[config.mk]
export PLATFORM = asap7
export DESIGN_NAME = aa_error_stats
export DESIGN_NICKNAME = d
export VERILOG_FILES = /design/src/rtl/aa_error_stats.sv
export SDC_FILE = /design/constraint.sdc
export NUM_CORES = 1
export LEC_CHECK = 0
export ABC_AREA = 1
export BUFFER_PORTS_ARGS = -buffer_cell BUFx3_ASAP7_75t_R
export CORE_ASPECT_RATIO = 1.75
export CORE_MARGIN = 3
export CORE_UTILIZATION = 60
export CORNER = TC
export CTS_CLUSTER_SIZE = 16
export DETAILED_ROUTE_END_ITERATION = 12
export PLACE_DENSITY = 0.8
export SLEW_MARGIN = 10
export SYNTH_ARGS = -nofsm -noshare
export SYNTH_HDL_FRONTEND = slang
export SYNTH_SLANG_ARGS = --single-unit
[constraint.sdc]
# times in ps, capacitances in fF
create_clock -name clk -period 530 [get_ports clk]
set_clock_uncertainty 5 [all_clocks]
set_input_delay 26.5 -clock clk [delete_from_list [all_inputs] [get_ports clk]]
set_output_delay 26.5 -clock clk [all_outputs]
set_load 1 [all_outputs]
[src/rtl/aa_error_stats.sv]
// Error-distance statistics collector for an approximate adder. Each accepted
// sample is compared with the exact sum, and the results are accumulated over a run of NSAMP samples.
module aa_error_stats #(
  parameter int          N     = 16,
  parameter int unsigned NSAMP = 1024,
  parameter int          ACC_W = 40
) (
  input  logic             clk,
  input  logic             rst_n,
  input  logic             start,
  input  logic             in_valid,
  input  logic [N-1:0]     x,
  input  logic [N-1:0]     y,
  input  logic [N-1:0]     s,
  input  logic             co,
  output logic             busy,
  output logic             done,
  output logic [31:0]      samp_cnt,
  output logic [31:0]      err_cnt,
  output logic [ACC_W-1:0] ed_sum,
  output logic [N:0]       ed_max
);

  localparam int EW = N + 1;
  // The sum is one bit wider than the larger operand, so an overflow is
  // always visible before the sum saturates.
  localparam int SW = ((ACC_W > EW) ? ACC_W : EW) + 1;
  localparam logic [31:0]   NSAMP_U = 32'(NSAMP);
  localparam logic [SW-1:0] ACC_MAX = {{(SW-ACC_W){1'b0}}, {ACC_W{1'b1}}};

  typedef enum logic [1:0] {IDLE, RUN, DRAIN, DONE} state_t;

  state_t      state, state_nxt;
  logic [31:0] acc_cnt;
  logic        launch, accept, last_accept;
  logic [N:0]  exact, approx, ed;
  logic        s1_valid;
  logic [N:0]  s1_ed;
  logic [SW-1:0] sum_ext;

  assign launch      = start && (state == IDLE || state == DONE);
  assign accept      = (state == RUN) && in_valid;
  assign last_accept = accept && (acc_cnt == NSAMP_U - 32'd1);

  assign exact  = {1'b0, x} + {1'b0, y};
  assign approx = {co, s};
  assign ed     = (exact >= approx) ? (exact - approx) : (approx - exact);

  assign sum_ext = SW'(ed_sum) + SW'(s1_ed);

  // State register
  // NOTE: sequential state uses non-blocking (<=) so every flop samples
  // pre-edge values; blocking here would create order-dependent races.
  always_ff @(posedge clk or negedge rst_n) begin
    if (!rst_n) state <= IDLE;
    else        state <= state_nxt;
  end

  // Next-state logic
  // NOTE: the default assignment at the top keeps every path assigned, so
  // no latch is inferred for state_nxt.
  always_comb begin
    state_nxt = state;
    case (state)
      IDLE, DONE: if (start) state_nxt = RUN;
      RUN:        if (last_accept) state_nxt = DRAIN;
      // Stage 1 holds exactly the final sample here, and that sample
      // retires on this edge.
      DRAIN:      state_nxt = DONE;
      default:    state_nxt = IDLE;
    endcase
  end

  // Outputs from the state machine
  always_comb begin
    busy = 1'b0;
    done = 1'b0;
    case (state)
      RUN, DRAIN: busy = 1'b1;
      DONE:       done = 1'b1;
      default:    ;
    endcase
  end

  // Accept counter and pipeline stage 1
  // NOTE: every register is reset asynchronously, including the pipeline,
  // so a reset in the middle of a run leaves no sample in flight.
  always_ff @(posedge clk or negedge rst_n) begin
    if (!rst_n) begin
      acc_cnt  <= '0;
      s1_valid <= 1'b0;
      s1_ed    <= '0;
    end else begin
      s1_valid <= accept;
      if (accept) s1_ed <= ed;
      if (launch)      acc_cnt <= '0;
      else if (accept) acc_cnt <= acc_cnt + 32'd1;
    end
  end

  // Stage 2: statistics update
  always_ff @(posedge clk or negedge rst_n) begin
    if (!rst_n) begin
      samp_cnt <= '0;
      err_cnt  <= '0;
      ed_sum   <= '0;
      ed_max   <= '0;
    end else if (launch) begin
      samp_cnt <= '0;
      err_cnt  <= '0;
      ed_sum   <= '0;
      ed_max   <= '0;
    end else if (s1_valid) begin
      samp_cnt <= samp_cnt + 32'd1;
      if (s1_ed != '0)     err_cnt <= err_cnt + 32'd1;
      if (sum_ext > ACC_MAX) ed_sum <= '1;
      else                   ed_sum <= sum_ext[ACC_W-1:0];
      if (s1_ed > ed_max)  ed_max <= s1_ed;
    end
  end

endmodule

==> out/metrics.yaml, run 1 <==
num_rows: 92
routabilityCongestion: 0.5704
final_util: 0.7146
routed_wirelength_mm: 4.843
drt_iter0_markers: 264
seqPwrFrac: 0.252
ys_ff_latch: 173
vias: 16480
synth_flop_cell: "DFFASRHQNx1"
grt_use_total: 0.09117
power_frac_comb: 0.542
grt-ovfl-total: 0
first_global_vias: 15810
ant_nets: 0
place_area_um2: 246.7
first_pass_iters: 4
finalMaxSlewViolations: 0
crit_arrival_ps: 565
status: "complete, no violations"
synth_compound_area_frac: 0.2569
fin_ws_ps: 20.03
port-buffer-count: 175
crit_type: "reg2reg"
startpoint: "ed_sum[0]$_DFFE_PN0P_"
synthAdderAreaFrac: 0.001859
h-tree-depth: 4
cts_tree: "done"
worstPathRequired_ps: 585
fp.dieW_um: 20.46
fin_nets: 2254
grt_pass1_wl_mm: 7.702
synth_xor_xnor_area_share: 0.05556
final_area_um2: 255.9
ys_warn_count: 1
r2r_cells: 16
core_area_um2: 358.1
final_cell_mix: "INVx1, NAND2x1, BUFx3"
cts_buffer_depth: 2
synth_comb_area_leader: "simple AND/OR/NAND/NOR gates"
start_util: 0.6133
setup_violations: 0
n_antenna_cell: 0
viasPerCell: 6.877
rrSetupSlack_ps: 20
place_inst: 2355
worst_setup_path_end_kind: "flip-flop"
dpl.hpwl_mm: 3.962
ir_worst_vdd_mv: 4.563
ys_seq_area_frac: 0.2986
path_max_fanout: 12
max_cap_violations: 0
fillers: 1959
crit_path_end: "ed_sum[23]$_DFFE_PN0P_"
yosys.area_share.simple: 0.3005
cts_sinks: 173
async_reset_ff_frac: 1.000
synth_area_um2: 219.6
netlist_instances: 1846
final_cells: 2396
yosysUniqueCellTypes: 36
grt_start_max_net_pins: 76
cts_made_buffers: 17
worstReg2RegStart: "ed_sum[0]$_DFFE_PN0P_"
grt_setup_unrepaired: "no"
startpoint_type: "flip-flop"
wl_per_cell_um: 2.021
max_slew.worst_pin.slew_ps: 203.1
hold_depth: 6
fp.dieH_um: 31.31
post-place-ws_ps: 6.894
p_int_w: 0.001200
area_growth_syn_to_layout_pct: 16.52
drc: 0
hold_path.class: "in2reg"
clock_latency_ps: 82
cts.clk_slew.worst_paths_ps: 14
die-area_um2: 640.7
report.final.hold_viol_count: 0
p_sw_w: 0.0008830
fin_crit_sh: 0.9622
rr_endpoint: "ed_sum[23]$_DFFE_PN0P_"
period_needed_ps: 510.0
slew_headroom: 0.3654
fmax_mhz: 1961
ioPinCount: 176
switching_share: 0.4239
drive_gt1_frac: 0.2012
power.density_nw_per_um2: 8139
clock-root-buffer: "BUFx8"
fin_setup_tns_ps: 0
cts_setup_buffers: 0
p_leak_nw: 190.5
layout_commonest_cell: "INVx1"
syn_area_per_cell_um2: 0.1190
p_clk_frac: 0.206
-- synth_stat cells, types with 4 or more instances --
master,count,share of area
AND4x1,14,0.0065
OAI22x1,17,0.011
AO21x1,108,0.043
NAND2x2,10,0.0066
INVx1,332,0.066
OR4x1,13,0.0060
NOR2x1,198,0.079
AND3x1,92,0.037
OAI21x1,151,0.080
AO22x1,26,0.016
OR2x2,7,0.0028
AND5x1,11,0.0058
AOI22x1,6,0.0040
NAND3x1,21,0.015
NOR3x1,11,0.0080
OR3x1,31,0.012
AND2x2,53,0.021
BUFx2,42,0.014
OA211x2,12,0.0064
NAND2x1,235,0.094
BUFx3,7,0.0028
XOR2x2,55,0.040
AOI211x1,7,0.0056
OR5x1,4,0.0021
NOR2x2,7,0.0046
XNOR2x2,20,0.015
BUFx6f,5,0.0033
AOI21x1,139,0.074
DFFASRHQNx1,173,0.30
OA21x2,30,0.014
-- layer usage --
metal | vias up | wire length [um] | track usage
M7 | - | 0 | 0
M6 | 0 | 0 | 0
M5 | 2 | 109 | 0.01816
M4 | 99 | 521 | 0.03118
M3 | 838 | 2687 | 0.2139
M2 | 9019 | 1525 | 0.1733
M1 | 6519 | - | -
-- area by class of cell --
type	count	area (um2)	area share
Multi-Input combinational cell	1285	135.0	0.5276
Tap cell	184	5.365	0.02096
Clock inverter	14	3.091	0.01208
Sequential cell	173	65.58	0.2562
Tie cell	173	7.567	0.02957
Clock buffer	18	5.380	0.02102
Inverter	333	14.62	0.05714
Timing Repair Buffer	216	19.29	0.07537
-- timing repair --
item,in CTS,in global routing
hold buffers,9,0
endpoints found under the setup margin,0,2
hold endpoints to repair,78,0
-- critical path, stage by stage (launching register included) --
cell and delay (ps):
DFFASRHQNx1 79, NOR2x1 21, INVx1 21, FAx1 35, AO21x1 32, AO21x1 24
AO21x1 27, AO21x1 33, NAND2x1 12, INVx1 15, NOR2x1 18, NOR2x1 19
BUFx3 27, AND3x1 29, BUFx3 36, OA21x2 31, AO21x1 16
-- registers in the layout, indices dropped and copies added (netlist names) --
register	count
s1_valid	1
state	2
s1_ed	17
acc_cnt	32
ed_max	17
ed_sum	40
samp_cnt	32
err_cnt	32
-- worst min path at each step --
stage	startpoint	end	slack, ps
after floorplan	rst_n	acc_cnt[0]$_DFFE_PN0P_	0.3
after global placement	samp_cnt[21]$_DFFE_PN0P_	samp_cnt[21]$_DFFE_PN0P_	53
after detailed placement	samp_cnt[21]$_DFFE_PN0P_	samp_cnt[21]$_DFFE_PN0P_	54
final	s[5]	s1_ed[5]$_DFFE_PN0P_	2
after global routing	s[5]	s1_ed[5]$_DFFE_PN0P_	0.9
after CTS	s[5]	s1_ed[5]$_DFFE_PN0P_	0.8
-- cells by family after synthesis --
| kind of cell | Yosys count |
|---|---|
| DFF | 173 |
| adders and majority gates | 2 |
| xor gates and xnor gates | 76 |
| buffers and inverters | 387 |
| AOI/OAI and AO/OA | 500 |
| and+or+nand+nor | 707 |
| other | 1 |
-- per-stage QoR --
stage	hold WS [ps]	power (W)
after CTS	0.7915	0.002092
after floorplan	0.3373	0.001445
final	1.903	0.002083
after global routing	0.8855	0.002167
after detailed placement	53.71	0.001660
after global placement	53.15	0.001643
-- power by group through the flow --
stage               Sequential [W]  Combinational (W)  Clock (W)
detailed placement        0.000532            0.00113          0
CTS                       0.000525            0.00114   0.000432
global placement          0.000529            0.00111          0
finish                    0.000525            0.00113   0.000429
floorplan                 0.000505           0.000940          0
global route              0.000531            0.00119   0.000446
Note: power is estimated with default switching activity, not from simulation.
==> run 2, diff against run 1 <==
--- a/config.mk
+++ b/config.mk
@@ -9,11 +9,11 @@
 export BUFFER_PORTS_ARGS = -buffer_cell BUFx3_ASAP7_75t_R
 export CORE_ASPECT_RATIO = 1.75
 export CORE_MARGIN = 3
-export CORE_UTILIZATION = 60
+export CORE_UTILIZATION = 55
 export CORNER = TC
 export CTS_CLUSTER_SIZE = 16
 export DETAILED_ROUTE_END_ITERATION = 12
-export PLACE_DENSITY = 0.8
+export PLACE_DENSITY = 0.74
 export SLEW_MARGIN = 10
 export SYNTH_ARGS = -nofsm -noshare
 export SYNTH_HDL_FRONTEND = slang
==> run 2 against run 1 <==
Final cell count up 0.21%; sequential cell count unchanged; design area down 0.19%; register-to-register slack better by 5 ps; routed wire length up 2.0%; setup slack better by 5.4 ps; hold slack better by 0.56 ps; combinational power about the same; maximum frequency up 1.1%; die area up 6.9%; global-route usage down 0.55 points; critical endpoint is now ed_sum[18]$_DFFE_PN0P_; largest cell class unchanged.
==> out/metrics.yaml, run 2 (synthesis results as in run 1) <==
regArea_um2: 65.58
port-buffer-count: 175
clock-root-buffer: "BUFx8"
post-place-ws_ps: -16.74
grt_start_max_net_pins: 76
fin_ws_ps: 25.42
fin_setup_tns_ps: 0
grt_setup_unrepaired: "no"
h-tree-depth: 4
final_util: 0.6474
worstHoldStart: "start"
viasPerCell: 6.830
period_needed_ps: 504.6
regMostFlops: "ed_sum"
clock_latency_ps: 84
first_pass_iters: 4
fin_nets: 2249
first_global_vias: 15580
rrSetupSlack_ps: 25
setup_violations: 0
max_cap_violations: 0
dpl.hpwl_mm: 4.069
cts.clk_slew.worst_paths_ps: 20
hold_depth: 4
fp.dieH_um: 32.44
grt_pass1_wl_mm: 7.784
worst_setup_path_end_kind: "flip-flop"
cts_tree: "done"
fmax_mhz: 1982
wl_per_cell_um: 2.057
worstPathRequired_ps: 585
hold_path.class: "in2reg"
fillers: 2298
p_leak_nw: 189.7
report.final.hold_viol_count: 0
fin_crit_sh: 0.9520
finalMaxSlewViolations: 0
status: "complete, no violations"
cts_setup_buffers: 0
rr_endpoint: "ed_sum[18]$_DFFE_PN0P_"
hold_end: "acc_cnt[21]$_DFFE_PN0P_"
n_antenna_cell: 0
path_max_fanout: 15
ir_worst_vdd_mv: 4.844
multi_input_area_um2: 135.2
routed_wirelength_mm: 4.940
die-area_um2: 684.6
power.density_nw_per_um2: 8143
ant_nets: 0
power_w: 0.002080
crit_arrival_ps: 560
layout_commonest_cell: "INVx1"
place_inst: 2359
startpoint: "ed_sum[0]$_DFFE_PN0P_"
start_util: 0.5567
final_cells: 2401
cts_sinks: 173
vias: 16400
drive_gt1_frac: 0.2003
crit_type: "reg2reg"
final_cell_mix: "INVx1, NAND2x1, NOR2x1"
cts_made_buffers: 17
core_area_um2: 394.6
startpoint_type: "flip-flop"
cts_buffer_depth: 2
r2r_cells: 15
fp.dieW_um: 21.11
routabilityCongestion: 0.5682
drt_iter0_markers: 285
area_growth_syn_to_layout_pct: 16.30
grt-ovfl-total: 0
ioPinCount: 176
largest_register_ffs: 40
slew_headroom: 0.3338
worstReg2RegStart: "ed_sum[0]$_DFFE_PN0P_"
grt_use_total: 0.08564
max_slew.worst_pin.slew_ps: 213.2
drc: 0
num_rows: 97
run 2: changes by cell type in the layout (fill, tap and decap cells not counted), moves of 2 or more:
| cell | change |
|---|---|
| CKINVDCx6p67 | -2 |
| CKINVDCx5p33 | +3 |
| CKINVDCx8 | -2 |
| INVx5 | -4 |
| INVx6 | +3 |
| BUFx3 | -5 |
run 2: worst max-delay path, stage by stage, from the launching register on:
cell and delay, ps:
DFFASRHQNx1 66, NOR2x1 21, INVx1 22, FAx1 34, AO21x1 32, AO21x1 25, AO21x1 28, AO21x1 35
NAND2x1 13, INVx1 16, NOR2x1 21, NOR2x2 27, AND3x1 49, BUFx6f 36, OA21x2 28, AO21x1 16
run 2: layout make-up:
class | instances | share of cell area
clock buffers | 19 | 0.02175
flip-flops and latches | 173 | 0.2567
tie cells | 173 | 0.02962
well taps | 194 | 0.02214
repair buffers | 211 | 0.07357
multi-input cells | 1285 | 0.5291
inverters | 333 | 0.05725
clock inverters | 13 | 0.009874
run 2: timing repair:
action                                 in CTS  in global routing
hold buffers                                9                  1
setup endpoints to repair                   1                  2
endpoints found under the hold margin      71                  4
run 2: how the worst max path moves through the flow:
stage | to | slack [ps] | depth (start not counted)
2_1_floorplan | ed_sum[28]$_DFFE_PN0P_ | 24 | 17
3_3_place_gp | s1_ed[7]$_DFFE_PN0P_ | -7 | 20
3_5_place_dp | s1_ed[7]$_DFFE_PN0P_ | -17 | 20
4_1_cts | ed_sum[37]$_DFFE_PN0P_ | 5 | 17
5_1_grt | ed_sum[37]$_DFFE_PN0P_ | 11 | 17
6_report | ed_sum[18]$_DFFE_PN0P_ | 25 | 15
run 2: routing by layer:
layer  global-route usage  wire, um  up-vias
M1                      -         -     6509
M2                 0.1590      1568     9055
M3                 0.2031      2771      746
M4                0.03161       492       90
M5                0.01638       107        0
M6                      0         0        0
M7                      0         0        -
run 2: power breakdown:
part	switching (W)	internal, W
clock network	0.000186	0.000238
logic	0.000602	0.000532
registers	0.0000902	0.000432
total	0.000878	0.00120
run 2: metrics by stage:
| stage | instance area (um2) | hold WS [ps] |
|---|---|---|
| after floorplan | 227.2 | 0.3373 |
| after global placement | 246.4 | 46.36 |
| after detailed placement | 246.4 | 45.90 |
| after CTS | 255.3 | 0.5283 |
| after global routing | 255.5 | 1.159 |
| final | 255.5 | 2.464 |
==> run 3, diff against run 2 <==
--- a/config.mk
+++ b/config.mk
@@ -13,6 +13,7 @@
 export CORNER = TC
 export CTS_CLUSTER_SIZE = 16
 export DETAILED_ROUTE_END_ITERATION = 12
+export GPL_TIMING_DRIVEN = 1
 export PLACE_DENSITY = 0.74
 export SLEW_MARGIN = 10
 export SYNTH_ARGS = -nofsm -noshare
==> constraint.sdc (replaced) <==
# times in ps, capacitances in fF
create_clock -name clk -period 530 [get_ports clk]
set_clock_uncertainty 5 [all_clocks]
set_input_delay 53 -clock clk [delete_from_list [all_inputs] [get_ports clk]]
set_output_delay 53 -clock clk [all_outputs]
set_load 1 [all_outputs]
==> run 3 against run 2 <==
Via count increased by 0.17%; clock power hardly changed; sequential share of layout area shrank 0.29 points; setup slack got worse by 3.6 ps; routed wire length fell by 0.36%; global-route usage rose by 0.075 points; count of clock-buffer cells in the layout is 1 lower; utilization is 0.74 points higher; highest routed layer unchanged.
==> out/metrics.yaml, run 3 (synthesis results as in run 1) <==
dr_wl_m4_um: 463
core_area_um2: 394.6
fin_nets: 2275
worstPathRequired_ps: 577
cts_sinks: 173
layout_commonest_cell: "INVx1"
drc: 0
first_pass_iters: 4
area_growth_syn_to_layout_pct: 17.63
startpoint_type: "flip-flop"
period_needed_ps: 508.2
wl_m3_mm: 2.795
final_util: 0.6548
n_antenna_cell: 0
start_util: 0.5567
cts_made_buffers: 17
r2r_cells: 16
cts_tree: "done"
wl_per_cell_um: 2.028
p_leak_nw: 192.7
slew_headroom: 0.09835
wl_m2_mm: 1.572
clock_latency_ps: 82
path_max_fanout: 23
worst_setup_path_end_kind: "flip-flop"
finalMaxSlewViolations: 0
ir_worst_vdd_mv: 5.364
report.final.hold_viol_count: 0
power_w: 0.002097
grt_use_total: 0.08639
crit_arrival_ps: 555
max_cap_violations: 0
drt_iter0_markers: 328
status: "complete, no violations"
die-area_um2: 684.6
largest_register_ffs: 40
final_area_um2: 258.4
vias: 16430
port-buffer-count: 175
ant_nets: 0
cts_setup_buffers: 0
drive_gt1_frac: 0.2087
routabilityCongestion: 0.5622
regMostFlops: "ed_sum"
fillers: 2244
fp.dieW_um: 21.11
fin_setup_tns_ps: 0
setup_violations: 0
fin_crit_sh: 0.9589
dpl.hpwl_mm: 4.088
first_global_vias: 15770
final_cell_mix: "INVx1, NAND2x1, BUFx3"
cts_buffer_depth: 2
grt-ovfl-total: 0
routed_wirelength_mm: 4.922
max_slew.worst_pin.slew_ps: 288.5
place_area_um2: 249.2
grt_pass1_wl_mm: 7.877
ioPinCount: 176
num_rows: 97
cts.clk_slew.worst_paths_ps: 15
hold_path.class: "in2async"
clock-root-buffer: "BUFx8"
h-tree-depth: 4
power.density_nw_per_um2: 8115
grt_setup_unrepaired: "no"
viasPerCell: 6.769
grt_start_max_net_pins: 85
fmax_mhz: 1968
fp.dieH_um: 32.44
crit_type: "reg2reg"
==> run 3: cell types whose count changed in the layout (fill, tap and decap cells not counted), sizes merged <==
| cell | previous run | this run |
|---|---|---|
| INV | 341 | 338 |
| BUF | 230 | 255 |
| CKINVDC | 5 | 9 |
==> run 3: final timing paths <==
check                                      endpoint  slack, ps                      from
setup / recovery             ed_sum[37]$_DFFE_PN0P_         22     ed_sum[0]$_DFFE_PN0P_
hold / removal               ed_sum[14]$_DFFE_PN0P_          4                     rst_n
setup reg to reg             ed_sum[37]$_DFFE_PN0P_         22     ed_sum[0]$_DFFE_PN0P_
hold reg to reg            samp_cnt[21]$_DFFE_PN0P_         53  samp_cnt[21]$_DFFE_PN0P_
max in group asynchronous   acc_cnt[30]$_DFFE_PN0P_        350                     rst_n
min in group clk               state[1]$_DFFE_PN0P_         13                     start
==> run 3: per-layer routing <==
layer  GRT usage  share of wire  up-vias
M6             0              0        0
M1             -              -     6561
M5       0.01443          0.018        0
M7             0              0        -
M3        0.2068           0.57      634
M4       0.02916          0.094       78
M2        0.1626           0.32     9155
==> run 3: timing repair <==
item	CTS	global route
setup endpoints to repair	0	7
gates resized for setup	0	2
hold endpoints to repair	25	0
hold buffers	4	0
==> run 3: layout make-up <==
type | instances | area (um2) | area share
Multi-Input combinational cell | 1285 | 135.0 | 0.5227
Sequential cell | 173 | 65.58 | 0.2538
Timing Repair Buffer | 237 | 21.02 | 0.08137
Inverter | 333 | 14.62 | 0.05660
Tie cell | 173 | 7.567 | 0.02929
Tap cell | 194 | 5.657 | 0.02189
Clock buffer | 18 | 5.380 | 0.02082
Clock inverter | 14 | 3.499 | 0.01354
==> run 3: report_power, final <==
part | switching (W) | total, W | internal (W) | leakage, nW
registers | 0.0000896 | 0.000521 | 0.000432 | 29.0
logic | 0.000606 | 0.00115 | 0.000544 | 153
clock network | 0.000190 | 0.000426 | 0.000235 | 10.7
total | 0.000886 | 0.00210 | 0.00121 | 193
==> run 3: critical path, stage by stage (launching register included) <==
cell	delay [ps]
DFFASRHQNx1	64
NOR2x1	19
INVx1	23
FAx1	31
AO21x1	33
AO21x1	29
AO21x1	31
AO21x1	35
NAND2x1	15
INVx1	14
NOR2x1	16
NOR2x1	30
NAND2x1	39
INVx3	35
NAND2x1	27
AOI21x1	16
OAI21x1	14
==> run 3: stage by stage <==
stage / hold slack (ps) / cells / worst slack [ps]
floorplan: 26.84 / 2018 / 4.247
global placement: 52.75 / 2391 / 10.59
detailed placement: 53.67 / 2391 / 4.139
CTS: 9.249 / 2427 / 13.61
global route: 9.058 / 2427 / 0.6095
finish: 4.371 / 2427 / 21.79
